File: config.mk
export PLATFORM = ihp-sg13g2
export DESIGN_NAME = qed_replay_buffer_flat
export DESIGN_NICKNAME = d
export VERILOG_FILES = /design/src/rtl/qed_pkg.sv /design/src/rtl/qed_replay_buffer_if.sv /design/src/rtl/qed_fifo.sv /design/src/rtl/qed_replay_buffer.sv /design/src/flat_wrapper.sv
export SDC_FILE = /design/constraint.sdc
export NUM_CORES = 1
export LEC_CHECK = 0
export BUFFER_PORTS_ARGS = -buffer_cell sg13g2_buf_1
export CAP_MARGIN = 25
export CORE_ASPECT_RATIO = 1.75
export CORE_MARGIN = 20
export CORE_UTILIZATION = 65
export DETAILED_ROUTE_END_ITERATION = 16
export GPL_ROUTABILITY_DRIVEN = 1
export GPL_TIMING_DRIVEN = 0
export PLACE_DENSITY = 0.85
export SLEW_MARGIN = 10
export SYNTH_ARGS = -nofsm -noshare
export SYNTH_HDL_FRONTEND = slang
export SYNTH_HIERARCHICAL = 1
export SYNTH_SLANG_ARGS = --single-unit
export TNS_END_PERCENT = 30
File: constraint.sdc
create_clock -name clk -period 5.4 [get_ports clk]
set_clock_uncertainty 0.1 [all_clocks]
set_input_delay 1.08 -clock clk [delete_from_list [all_inputs] [get_ports clk]]
set_output_delay 1.08 -clock clk [all_outputs]
set_load 0.05 [all_outputs]
File: src/rtl/qed_pkg.sv
// Shared constants, FSM state type and ORBIS32 classification/remap helpers
// for the QED replay buffer.
package qed_pkg;

  localparam logic [5:0] OP_LWZ     = 6'h21;
  localparam logic [5:0] OP_SW      = 6'h35;
  localparam logic [5:0] OP_ALU     = 6'h38;
  localparam logic [5:0] OP_ALUI_LO = 6'h27;
  localparam logic [5:0] OP_ALUI_HI = 6'h2C;

  localparam logic [31:0] NOP = 32'h1500_0000;

  typedef enum logic {
    ST_ORIG = 1'b0,
    ST_DUP  = 1'b1
  } state_t;

  // Which register fields of an instruction class get moved to the shadow half.
  typedef struct packed {
    logic rd;
    logic ra;
    logic rb;
  } remap_sel_t;

  function automatic remap_sel_t qed_sel(input logic [5:0] op);
    remap_sel_t sel;
    sel = '0;
    if (op == OP_LWZ) begin
      sel.rd = 1'b1;
      sel.ra = 1'b1;
    end else if (op == OP_SW) begin
      sel.ra = 1'b1;
      sel.rb = 1'b1;
    end else if (op == OP_ALU) begin
      sel.rd = 1'b1;
      sel.ra = 1'b1;
      sel.rb = 1'b1;
    end else if (op >= OP_ALUI_LO && op <= OP_ALUI_HI) begin
      sel.rd = 1'b1;
      sel.ra = 1'b1;
    end
    return sel;
  endfunction

  function automatic logic qed_is_dup(input logic [31:0] instr);
    return qed_sel(instr[31:26]) != '0;
  endfunction

  // Field additions wrap naturally in 5 bits, giving the mod-32 remap.
  function automatic logic [31:0] qed_remap(input logic [31:0] instr, input logic [4:0] offset);
    remap_sel_t  sel;
    logic [31:0] res;
    sel = qed_sel(instr[31:26]);
    res = instr;
    if (sel.rd) res[25:21] = instr[25:21] + offset;
    if (sel.ra) res[20:16] = instr[20:16] + offset;
    if (sel.rb) res[15:11] = instr[15:11] + offset;
    return res;
  endfunction

endpackage

File: src/rtl/qed_replay_buffer_if.sv
// Fetch-side and decode-side signal bundle of the QED replay buffer.
interface qed_replay_buffer_if #(
  parameter int unsigned IW    = 32,
  parameter int unsigned DEPTH = 16
);
  localparam int unsigned CW = $clog2(DEPTH) + 1;

  logic          ena;
  logic          exec_dup;
  logic          stall_IF;
  logic          ifu_vld;
  logic [IW-1:0] ifu_qed_instruction;
  logic [IW-1:0] qed_ifu_instruction;
  logic          vld_out;
  logic          hold_fetch;
  logic          dup_phase;
  logic [CW-1:0] count;

  modport master (
    output ena, exec_dup, stall_IF, ifu_vld, ifu_qed_instruction,
    input  qed_ifu_instruction, vld_out, hold_fetch, dup_phase, count
  );

  modport slave (
    input  ena, exec_dup, stall_IF, ifu_vld, ifu_qed_instruction,
    output qed_ifu_instruction, vld_out, hold_fetch, dup_phase, count
  );
endinterface

File: src/rtl/qed_fifo.sv
// Synchronous FIFO holding original duplicable instructions; flush clears
// pointers and occupancy on the next edge.
module qed_fifo #(
  parameter int unsigned DEPTH = 16,
  parameter int unsigned IW    = 32
) (
  input  logic                     clk,
  input  logic                     rst,
  input  logic                     flush,
  input  logic                     push,
  input  logic                     pop,
  input  logic [IW-1:0]            din,
  output logic [IW-1:0]            dout,
  output logic                     full,
  output logic                     empty,
  output logic [$clog2(DEPTH):0]   count
);
  localparam int unsigned AW = $clog2(DEPTH);
  localparam int unsigned CW = AW + 1;

  logic [IW-1:0] mem [DEPTH];
  logic [AW-1:0] wr_ptr;
  logic [AW-1:0] rd_ptr;
  logic [CW-1:0] cnt;
  logic          do_push;
  logic          do_pop;

  assign full    = (cnt == CW'(DEPTH));
  assign empty   = (cnt == '0);
  assign count   = cnt;
  assign dout    = mem[rd_ptr];
  assign do_push = push && !full && !rst && !flush;
  assign do_pop  = pop && !empty;

  always_ff @(posedge clk) begin
    if (do_push) mem[wr_ptr] <= din;
  end

  // Pointers wrap modulo DEPTH since DEPTH is a power of two.
  always_ff @(posedge clk) begin
    if (rst || flush) begin
      wr_ptr <= '0;
      rd_ptr <= '0;
      cnt    <= '0;
    end else if (do_push) begin
      wr_ptr <= wr_ptr + AW'(1);
      cnt    <= cnt + CW'(1);
    end else if (do_pop) begin
      rd_ptr <= rd_ptr + AW'(1);
      cnt    <= cnt - CW'(1);
    end
  end

endmodule

File: src/rtl/qed_replay_buffer.sv
// QED duplication engine between fetch and decode: passes and buffers original
// instructions, then replays them with shadow-remapped registers while fetch holds.
module qed_replay_buffer
  import qed_pkg::*;
#(
  parameter int unsigned IW         = 32,
  parameter int unsigned DEPTH      = 16,
  parameter int unsigned REG_OFFSET = 16
) (
  input  logic                clk,
  input  logic                rst,
  qed_replay_buffer_if.slave  bus
);
  localparam int unsigned CW  = $clog2(DEPTH) + 1;
  localparam logic [4:0]  OFF = 5'(REG_OFFSET);

  state_t        state;
  state_t        state_next;
  logic          push;
  logic          pop;
  logic          full;
  logic          empty;
  logic          is_dup;
  logic [CW-1:0] fifo_count;
  logic [CW-1:0] count_next;
  logic [IW-1:0] head;

  assign is_dup    = qed_is_dup(bus.ifu_qed_instruction);
  assign bus.count = rst ? '0 : fifo_count;

  qed_fifo #(
    .DEPTH (DEPTH),
    .IW    (IW)
  ) u_fifo (
    .clk   (clk),
    .rst   (rst),
    .flush (!bus.ena),
    .push  (push),
    .pop   (pop),
    .din   (bus.ifu_qed_instruction),
    .dout  (head),
    .full  (full),
    .empty (empty),
    .count (fifo_count)
  );

  always_ff @(posedge clk) begin
    if (rst) state <= ST_ORIG;
    else     state <= state_next;
  end

  // Next state, FIFO strobes and the zero-latency output mux.
  always_comb begin
    state_next              = state;
    push                    = 1'b0;
    pop                     = 1'b0;
    count_next              = fifo_count;
    bus.qed_ifu_instruction = bus.ifu_qed_instruction;
    bus.vld_out             = bus.ifu_vld;
    bus.hold_fetch          = 1'b0;
    bus.dup_phase           = 1'b0;

    if (!bus.ena) begin
      state_next = ST_ORIG;
    end else begin
      case (state)
        ST_ORIG: begin
          push       = bus.ifu_vld && is_dup && !full && !bus.stall_IF;
          count_next = fifo_count + CW'(push);
          if (bus.ifu_vld && is_dup && full) bus.vld_out = 1'b0;
          if (!bus.stall_IF && count_next != '0 &&
              (bus.exec_dup || count_next == CW'(DEPTH)))
            state_next = ST_DUP;
        end
        ST_DUP: begin
          bus.qed_ifu_instruction = qed_remap(head, OFF);
          bus.vld_out             = 1'b1;
          bus.hold_fetch          = 1'b1;
          bus.dup_phase           = 1'b1;
          pop                     = !bus.stall_IF && !empty;
          if ((pop && fifo_count == CW'(1)) || empty) state_next = ST_ORIG;
        end
        default: state_next = ST_ORIG;
      endcase
    end

    if (rst) begin
      bus.qed_ifu_instruction = NOP;
      bus.vld_out             = 1'b0;
      bus.hold_fetch          = 1'b0;
      bus.dup_phase           = 1'b0;
    end
  end

endmodule

File: src/flat_wrapper.sv
// flat-port wrapper written by rule: the top's interface ports become plain ports
module qed_replay_buffer_flat import qed_pkg::*;
#(
  parameter int unsigned IW         = 32,
  parameter int unsigned DEPTH      = 16,
  parameter int unsigned REG_OFFSET = 16
)
  (clk, rst, bus_ena, bus_exec_dup, bus_stall_IF, bus_ifu_vld, bus_ifu_qed_instruction, bus_qed_ifu_instruction, bus_vld_out, bus_hold_fetch, bus_dup_phase, bus_count);
  qed_replay_buffer_if #(.IW(IW), .DEPTH(DEPTH)) bus_i ();
  input  logic clk;
  input  logic rst;
  input wire logic [$bits(bus_i.ena)-1:0] bus_ena;
  input wire logic [$bits(bus_i.exec_dup)-1:0] bus_exec_dup;
  input wire logic [$bits(bus_i.stall_IF)-1:0] bus_stall_IF;
  input wire logic [$bits(bus_i.ifu_vld)-1:0] bus_ifu_vld;
  input wire logic [$bits(bus_i.ifu_qed_instruction)-1:0] bus_ifu_qed_instruction;
  output wire logic [$bits(bus_i.qed_ifu_instruction)-1:0] bus_qed_ifu_instruction;
  output wire logic [$bits(bus_i.vld_out)-1:0] bus_vld_out;
  output wire logic [$bits(bus_i.hold_fetch)-1:0] bus_hold_fetch;
  output wire logic [$bits(bus_i.dup_phase)-1:0] bus_dup_phase;
  output wire logic [$bits(bus_i.count)-1:0] bus_count;
  assign bus_i.ena = bus_ena;
  assign bus_i.exec_dup = bus_exec_dup;
  assign bus_i.stall_IF = bus_stall_IF;
  assign bus_i.ifu_vld = bus_ifu_vld;
  assign bus_i.ifu_qed_instruction = bus_ifu_qed_instruction;
  assign bus_qed_ifu_instruction = bus_i.qed_ifu_instruction;
  assign bus_vld_out = bus_i.vld_out;
  assign bus_hold_fetch = bus_i.hold_fetch;
  assign bus_dup_phase = bus_i.dup_phase;
  assign bus_count = bus_i.count;
  qed_replay_buffer #(.IW(IW), .DEPTH(DEPTH), .REG_OFFSET(REG_OFFSET)) u_core (.clk(clk), .rst(rst), .bus(bus_i));
endmodule
==> results of run 1 <==
==> area by class of cell <==
| cell class | count | area (um^2) |
|---|---|---|
| Multi-Input combinational cell | 928 | 17800 |
| Inverter | 19 | 116 |
| Timing Repair Buffer | 205 | 1490 |
| Tie cell | 530 | 3850 |
| Sequential cell | 530 | 26000 |
| Clock buffer | 98 | 4450 |
| Buffer | 194 | 3080 |
| Fill cell | 2325 | 14600 |
==> routing by layer <==
layer	track usage, %	vias to the layer above	wire length, um
Metal4	1.87	14	7840
Metal5	0	-	143
Metal2	40.9	8372	60700
Metal3	18.3	708	38000
Metal1	-	7876	-
==> synth_stat cells (3+ instances only) <==
master,number,area (um^2)
dfrbpq_1,530,26000
mux2_1,513,9310
mux4_1,160,6100
buf_1,112,813
nand2_1,71,515
a21oi_1,37,336
buf_8,33,778
buf_16,28,1270
nor2_1,22,160
nand3_1,20,181
inv_1,18,98.0
buf_2,15,136
o21ai_1,12,109
nor3_1,11,99.8
nor2b_1,10,90.7
nand2_2,8,87.1
buf_4,6,87.1
xor2_1,6,87.1
a21o_1,5,63.5
a221oi_1,5,72.6
nand4_1,5,54.4
xnor2_1,5,72.6
and2_1,4,36.3
nor4_1,4,43.5
nor4_2,4,87.1
or3_1,4,50.8
a22oi_1,3,32.5
nand2b_1,3,27.2
nand3b_1,3,38.1
or2_1,3,27.2
==> sequential cells by signal (all words and copies together), names as in the netlist, named ones only <==
name and cells:
u_core/u_fifo/rd_ptr 4, u_core/u_fifo/count 5, u_core/u_fifo/wr_ptr 4, u_core/state 1, u_core/u_fifo/mem 512
==> path summary, 6_finish.rpt <==
path	cells after the start	end	slack [ns]
worst min register to register	1	u_core/u_fifo/mem[1][11]	0.21
worst min-delay path	1	u_core/u_fifo/mem[1][11]	0.21
worst max-delay path	15	bus_qed_ifu_instruction[25]	0.58
worst max register to register	18	u_core/u_fifo/mem[15][16]	2.20
==> cells by family (layout without fill, tap and decap cells) <==
| logic type | after synthesis | in the layout | synth area share (%) |
|---|---|---|---|
| buffers and inverters | 213 | 516 | 6.81 |
| other | 2 | 530 | 0.0309 |
| and+or+nand+nor | 182 | 182 | 3.47 |
| muxes | 673 | 673 | 32.8 |
| DFF | 530 | 530 | 55.3 |
| AOI/OAI and AO/OA | 62 | 62 | 1.30 |
| xor gates and xnor gates | 11 | 11 | 0.340 |
==> power by group through the flow <==
stage	sequential [uW]	combinational, uW	clock [uW]
6_report	5370	252	3890
5_1_grt	5370	274	4010
3_5_place_dp	5410	235	0
2_1_floorplan	5410	172	0
3_3_place_gp	5410	220	0
4_1_cts	5370	238	3870
==> through the flow <==
stage          power (uW)  worst slack [ns]  util [%]  cells
3_3_place_gp         5630              1.53      72.0   2278
4_1_cts              9480             0.606      79.5   2504
3_5_place_dp         5650             0.994      73.3   2406
6_report             9510             0.579      79.5   2504
2_1_floorplan        5580              2.13         -   2201
5_1_grt              9650             0.348      79.5   2504
==> flow_summary.json, run 1 <==
{
  "status": "finished with violations",
  "violations": "max-fanout violations",
  "synth-seq-cells": 530,
  "num_rows": 93,
  "fin_area_mm2": 0.0568,
  "cp.arrival_ns": 3.64,
  "cts_made_buffers": 84,
  "numPortBuffers": 77,
  "rsz0062_at_grt": "no",
  "p_clk_share_pct": 40.9,
  "peakVddDrop_v": 0.00422,
  "p_leak_uw": 1.39,
  "drv_fanout": 1,
  "seqPwrFrac_pct": 56.5,
  "cp_slowest_cell": "buf_1",
  "coreArea_mm2": 0.0714,
  "clk_latency_ns": 0.33,
  "cts_tree": "built",
  "antenna_found_initial": 0,
  "postSynthAreaPerCell_um2": 28.1,
  "grt_pass1_wl_um": 152000,
  "p_switching_uw": 1430,
  "die_h_um": 396,
  "grt_pass1_vias": 17071,
  "clk_transition_reported_paths_ns": 0.02,
  "cp_max_fo": 8,
  "timing.hold.ws_ns": 0.214,
  "synth_cells": 1673,
  "intPower_uw": 8080,
  "overflow": 0,
  "period_needed_ns": 4.82,
  "critPathRequiredTime_ns": 4.22,
  "power_frac_comb_pct": 2.6,
  "htree_levels": 4,
  "grt_max_degree": 17,
  "ctsHoldBuffers": 0,
  "ys_warn_count": 5,
  "drtPass1Iterations": 5,
  "setup_viol": 0,
  "grtUsageTotal_pct": 14.6,
  "cp_num_buf_inv": 8,
  "synth_area_mm2": 0.0470,
  "place_hpwl_um": 80600,
  "switching_share_pct": 15.0,
  "cp-end-kind": "primary output",
  "start_util_pct": 65.8,
  "final_hold_viol_count": 0,
  "die_w_um": 243,
  "max-slew-margin-rel_pct": 75.9,
  "drcViolationCount": 0,
  "cpPeakStageDelay_ns": 0.49,
  "drive_gt1_share_pct": 7.91,
  "area_delta_synth_final_pct": 20.8,
  "r2r-start": "u_core/u_fifo/count[0]",
  "synthFlopType": "dfrbpq_1",
  "clock_path_buffers": 3,
  "drv_cap": 0,
  "fin_crit_sh_pct": 89.3,
  "min_path_type": "flop to flop",
  "nWellTaps": 0,
  "path_class": "flop to primary output",
  "io_pins": 78,
  "mostFrequentLayoutCells": "530 x dfrbpq_1, 530 x tiehi, 513 x mux2_1, 317 x buf_1, 160 x mux4_1",
  "place_area_mm2": 0.0523,
  "tns_ns": 0,
  "power_density_mw_per_mm2": 168,
  "viasPerCell": 6.78,
  "cp_top_family": "buffers and inverters",
  "root_buffer": "buf_16",
  "cts_setup_buffers": 0,
  "clock.fmax_mhz": 207,
  "seq_area_frac_synth_pct": 55.3,
  "wire_per_inst_um": 42.6,
  "worstMarginPinSlew_ns": 0.603,
  "hold_start": "u_core/u_fifo/mem[1][11]",
  "postRouteAntennaNets": 0,
  "fp.dieArea_mm2": 0.0962,
  "crit_top_cell": "buf_1",
  "vias": 16970,
  "num_antenna_cells": 0,
  "ctsResizeCount": 0,
  "slew_viol_final": 0,
  "clkSinkCount": 530,
  "critPathLaunchType": "flop",
  "final_nets": 2530,
  "drt_iter0_drc": 1356,
  "gp_congestion": 0.486,
  "yosysUniqueCellTypes": 38,
  "crit_chain": "buf_1 > buf_2 > buf_1 > buf_1 > buf_1 > mux4_1 > mux4_1 > buf_4 > buf_1 > nand2b_1 > or3_1 > a221oi_1 > xnor2_1 > a21oi_1 > buf_1",
  "wl_um": 107000
}
Note: power is estimated with default switching activity, not from simulation.
==> run 2, diff against run 1 <==
CORE_UTILIZATION = 55   (was 65)
PLACE_DENSITY = 0.73   (was 0.85)
==> run 2 against run 1 <==
The run still ends with max-fanout violations unresolved. Clock-buffer cell count did not move. Hold slack barely moved. Non-clock buffer count did not move. Sequential power barely moved. Register-to-register slack improved by 0.27 ns. First-iteration DRC count fell by 35%. Critical path type unchanged. Power barely moved. Critical path depth did not move. Cell area did not move. Critical endpoint unchanged. Fmax barely moved.
==> flow_summary.json, run 2 (same netlist as run 1, synthesis figures left out) <==
{
  "power_density_mw_per_mm2": 167,
  "clock.fmax_mhz": 207,
  "grt.busiest_layer": "Metal2",
  "cp_num_buf_inv": 8,
  "wl_um": 104000,
  "cts_tree": "built",
  "overflow": 0,
  "largest_reg_flops": 512,
  "cp_max_fo": 8,
  "num_antenna_cells": 0,
  "wire_per_inst_um": 41.7,
  "min_path_type": "flop to flop",
  "p_switching_uw": 1420,
  "whs_endpoint": "u_core/u_fifo/mem[5][25]",
  "vias": 16138,
  "max-slew-margin-rel_pct": 74.5,
  "utilization_pct": 67.5,
  "crit_top_cell": "buf_1",
  "crit_chain": "buf_1 > buf_2 > buf_1 > buf_2 > buf_1 > mux4_1 > mux4_1 > buf_4 > buf_1 > nand2b_1 > or3_1 > a221oi_1 > xnor2_1 > a21oi_1 > buf_1",
  "cts_made_buffers": 84,
  "area_delta_synth_final_pct": 20.8,
  "cp_top_family": "buffers and inverters",
  "final_nets": 2530,
  "setup_viol": 0,
  "hold_start": "u_core/u_fifo/mem[5][25]",
  "p_clk_share_pct": 40.9,
  "grt_pass1_wl_um": 148000,
  "mostFrequentLayoutCells": "530 x dfrbpq_1, 530 x tiehi, 513 x mux2_1, 317 x buf_1, 160 x mux4_1",
  "seqPwrFrac_pct": 56.5,
  "rsz0062_at_grt": "no",
  "path_class": "flop to primary output",
  "grtUsageTotal_pct": 12.2,
  "die_w_um": 261,
  "drt_iter0_drc": 877,
  "fp.dieArea_mm2": 0.111,
  "tns_ns": 0,
  "io_pins": 78,
  "start_util_pct": 55.9,
  "clkSinkCount": 530,
  "final_hold_viol_count": 0,
  "cp_slowest_cell": "buf_1",
  "grt_util_metal3_pct": 15.8,
  "nFillCells": 3558,
  "peakVddDrop_v": 0.00408,
  "switching_share_pct": 15.0,
  "p_leak_uw": 2.15,
  "gr-usage-metal2_pct": 34.0,
  "cp.arrival_ns": 3.64,
  "root_buffer": "buf_16",
  "critPathRequiredTime_ns": 4.22,
  "ctsHoldBuffers": 0,
  "worstMarginPinSlew_ns": 0.638,
  "fin_crit_sh_pct": 89.3,
  "drv_cap": 0,
  "clk_latency_ns": 0.33,
  "dpl.cell_count": 2406,
  "r2r-start": "u_core/u_fifo/count[0]",
  "multiInputGateArea_mm2": 0.0178,
  "r2r_cells": 17,
  "power_frac_comb_pct": 2.6,
  "period_needed_ns": 4.82,
  "violations": "max-fanout violations",
  "cpPeakStageDelay_ns": 0.39,
  "seq_area_mm2": 0.0260,
  "gp_congestion": 0.496,
  "intPower_uw": 8080,
  "cp-end-kind": "primary output",
  "die_h_um": 427,
  "ctsResizeCount": 0,
  "numPortBuffers": 77,
  "htree_levels": 4,
  "critPathLaunchType": "flop",
  "place_hpwl_um": 81800,
  "postRouteAntennaNets": 0,
  "cts_setup_buffers": 0,
  "grt_max_degree": 17,
  "grt_pass1_vias": 16643,
  "viasPerCell": 6.44,
  "clk_transition_reported_paths_ns": 0.02,
  "num_rows": 101,
  "drtPass1Iterations": 4,
  "final_cells": 2504,
  "antenna_found_initial": 1,
  "status": "finished with violations",
  "drive_gt1_share_pct": 7.91,
  "drv_fanout": 1,
  "slew_viol_final": 0,
  "coreArea_mm2": 0.0841,
  "use_metal4_pct": 1.07,
  "r2r_setup_slack_ns": 2.47,
  "drcViolationCount": 0,
  "clock_path_buffers": 3,
  "regMostFlops": "u_core/u_fifo/mem",
  "r2r-end": "u_core/u_fifo/mem[15][18]",
  "holdPathStages": 1,
  "nWellTaps": 0
}
[run 2: cell counts in the layout (fill, tap and decap cells not counted)]
No cell type changed its count.
[run 2: cell type report]
cell class	count	area share, %
clock buffers	98	7.83
repair buffers	205	2.62
tie cells	530	6.78
flip-flops and latches	530	45.7
multi-input cells	928	31.4
plain buffers	194	5.43
inverters	19	0.205
[run 2: power by group through the flow]
| stage | Sequential, uW | Combinational [uW] | Clock (uW) |
|---|---|---|---|
| 4_1_cts | 5370 | 239 | 3880 |
| 5_1_grt | 5370 | 271 | 4020 |
| 6_report | 5370 | 247 | 3890 |
| 2_1_floorplan | 5410 | 172 | 0 |
| 3_3_place_gp | 5410 | 225 | 0 |
| 3_5_place_dp | 5410 | 238 | 0 |
[run 2: per-stage QoR]
step / area [um^2] / hold slack [ns] / setup WS, ns / total power (uW)
3_3_place_gp: 51400 / 0.208 / 1.38 / 5640
2_1_floorplan: 50800 / 0.199 / 2.13 / 5580
3_5_place_dp: 52300 / 0.209 / 0.809 / 5650
6_report: 56800 / 0.214 / 0.580 / 9500
5_1_grt: 56800 / 0.224 / 0.188 / 9660
4_1_cts: 56800 / 0.218 / 0.400 / 9490
[run 2: worst max path at each step]
| stage | start | end | slack, ns | cells past startpoint |
|---|---|---|---|---|
| 5_1_grt | flop | bus_qed_ifu_instruction[15] | 0.19 | 15 |
| 3_5_place_dp | flop | bus_qed_ifu_instruction[15] | 0.81 | 15 |
| 3_3_place_gp | flop | bus_qed_ifu_instruction[15] | 1.38 | 12 |
| 6_report | flop | bus_qed_ifu_instruction[25] | 0.58 | 15 |
| 4_1_cts | flop | bus_qed_ifu_instruction[15] | 0.40 | 15 |
| 2_1_floorplan | flop | bus_qed_ifu_instruction[15] | 2.13 | 11 |
[run 2: layer usage]
metal   vias to the layer above  wire (um)
Metal1                     7880          -
Metal4                        2       5320
Metal2                     7826      61100
Metal3                      430      38000
Metal5                        -          2
==> run 3, diff against run 2 <==
CORE_UTILIZATION = 66   (was 55)
GPL_TIMING_DRIVEN = not set   (was 0)
PLACE_DENSITY = 0.86   (was 0.73)
==> run 3 against run 2 <==
The run still ends with max-fanout violations unresolved. Hold slack got worse by 0.00088 ns. Cell area decreased by 4.4%. Worst setup slack improved by 0.72 ns. Power decreased by 0.29%. First-iteration DRC count increased by 1.3%. Non-clock buffer count decreased by 115. Sequential power about the same. Fmax increased by 17%. Combinational power decreased by 3%. Critical path depth decreased by 5. Critical path type unchanged. Critical endpoint is now bus_qed_ifu_instruction[19]. Largest power group unchanged. Highest routed layer is now Metal4.
==> flow_summary.json, run 3 (same netlist as run 1, synthesis figures left out) <==
{
  "rsz0062_at_grt": "no",
  "cp_num_buf_inv": 6,
  "final_hold_viol_count": 0,
  "crit_top_cell": "buf_1",
  "die_w_um": 242,
  "violations": "max-fanout violations",
  "p_leak_uw": 1.40,
  "num_antenna_cells": 0,
  "nFillCells": 2388,
  "min_path_type": "flop to flop",
  "cp-end-kind": "primary output",
  "fin_ws_ns": 1.30,
  "clock.fmax_mhz": 244,
  "grtUsageTotal_pct": 11.6,
  "root_buffer": "buf_16",
  "dr_wl_metal3_um": 32900,
  "place_area_mm2": 0.0498,
  "grt_pass1_vias": 16119,
  "start_util_pct": 67.2,
  "max-slew-margin-rel_pct": 68.8,
  "cts_tree": "built",
  "ctsHoldBuffers": 0,
  "overflow": 0,
  "area_delta_synth_final_pct": 15.5,
  "cp_slowest_cell": "buf_1",
  "cp_max_fo": 8,
  "fin_crit_sh_pct": 76.0,
  "seq_area_mm2": 0.0260,
  "dp_slack_ns": 1.47,
  "wl_um": 84300,
  "cp.depth": 10,
  "holdPathStages": 1,
  "drt-metal2-wl_um": 48900,
  "cp.arrival_ns": 2.92,
  "grt_max_degree": 17,
  "drive_gt1_share_pct": 5.15,
  "numPortBuffers": 77,
  "drcViolationCount": 0,
  "htree_levels": 4,
  "clock_path_buffers": 3,
  "fp.dieArea_mm2": 0.0950,
  "ctsResizeCount": 0,
  "gp_congestion": 0.498,
  "critPathLaunchType": "flop",
  "io_pins": 78,
  "largest_reg_flops": 512,
  "nWellTaps": 0,
  "num_rows": 92,
  "setup_viol": 0,
  "cts_setup_buffers": 0,
  "wire_per_inst_um": 35.3,
  "regMostFlops": "u_core/u_fifo/mem",
  "r2r_cells": 10,
  "slew_viol_final": 0,
  "coreArea_mm2": 0.0699,
  "status": "finished with violations",
  "cpPeakStageDelay_ns": 0.34,
  "final_nets": 2415,
  "power_density_mw_per_mm2": 175,
  "peakVddDrop_v": 0.00200,
  "worstMarginPinSlew_ns": 0.783,
  "multiInputGateArea_mm2": 0.0178,
  "grt_pass1_wl_um": 127000,
  "crit_chain": "buf_1 > buf_1 > buf_1 > buf_1 > buf_1 > mux4_1 > mux4_1 > nand2_1 > a21oi_1 > buf_1",
  "vias": 15299,
  "critPathRequiredTime_ns": 4.22,
  "drt_iter0_drc": 888,
  "cts_made_buffers": 84,
  "path_class": "flop to primary output",
  "postRouteAntennaNets": 0,
  "fin_area_mm2": 0.0543,
  "place_hpwl_um": 61800,
  "mostFrequentLayoutCells": "530 x dfrbpq_1, 530 x tiehi, 513 x mux2_1, 277 x buf_1, 160 x mux4_1",
  "drv_cap": 0,
  "antenna_found_initial": 0,
  "cp_top_family": "buffers and inverters",
  "drv_fanout": 1,
  "die_h_um": 393,
  "wl_metal4_um": 2520,
  "period_needed_ns": 4.10,
  "drtPass1Iterations": 4,
  "tns_ns": 0,
  "clk_transition_reported_paths_ns": 0.02,
  "clk_latency_ns": 0.33,
  "clkSinkCount": 530,
  "viasPerCell": 6.40
}
run 3: path summary, 6_finish.rpt:
check                                              start                          end  slack, ns
worst min register to register  u_core/u_fifo/mem[8][29]     u_core/u_fifo/mem[8][29]       0.21
worst max register to register    u_core/u_fifo/count[2]     u_core/u_fifo/mem[1][27]       2.73
worst min-delay path            u_core/u_fifo/mem[8][29]     u_core/u_fifo/mem[8][29]       0.21
worst max-delay path                                flop  bus_qed_ifu_instruction[19]       1.30
run 3: layer usage:
metal / global-route usage, % / share of wire, %
Metal4: 0.264 / 3.0
Metal5: 0 / 0
Metal3: 16.1 / 39
Metal2: 31.8 / 58
run 3: cell type report:
type                            count  share of cell area (%)
Multi-Input combinational cell    928                    32.8
Inverter                           19                   0.214
Tie cell                          530                    7.09
Timing Repair Buffer              284                    3.82
Clock buffer                       98                    8.19
Sequential cell                   530                    47.9
run 3: worst reg2reg max path: cells and delay by family, from the launching register on:
| kind | cells | stage delay, ns |
|---|---|---|
| multiplexers | 1 | 0.18 |
| AND/OR/NAND/NOR | 6 | 1.46 |
| flip-flops | 1 | 0.25 |
| buffers and inverters | 3 | 0.55 |
run 3: through the flow:
stage	util, %	hold WS (ns)	instances	power [uW]
floorplan	-	0.199	2201	5580
global placement	71.2	0.208	2291	5630
detailed placement	71.2	0.209	2291	5640
CTS	77.6	0.217	2389	9460
global route	77.6	0.220	2389	9640
finish	77.6	0.214	2389	9470
run 3: power by group:
group	internal, uW	total [uW]	switching, uW
Sequential	5360	5370	10.6
Combinational	80.2	240	160
Clock	2630	3860	1230
Total	8070	9470	1400
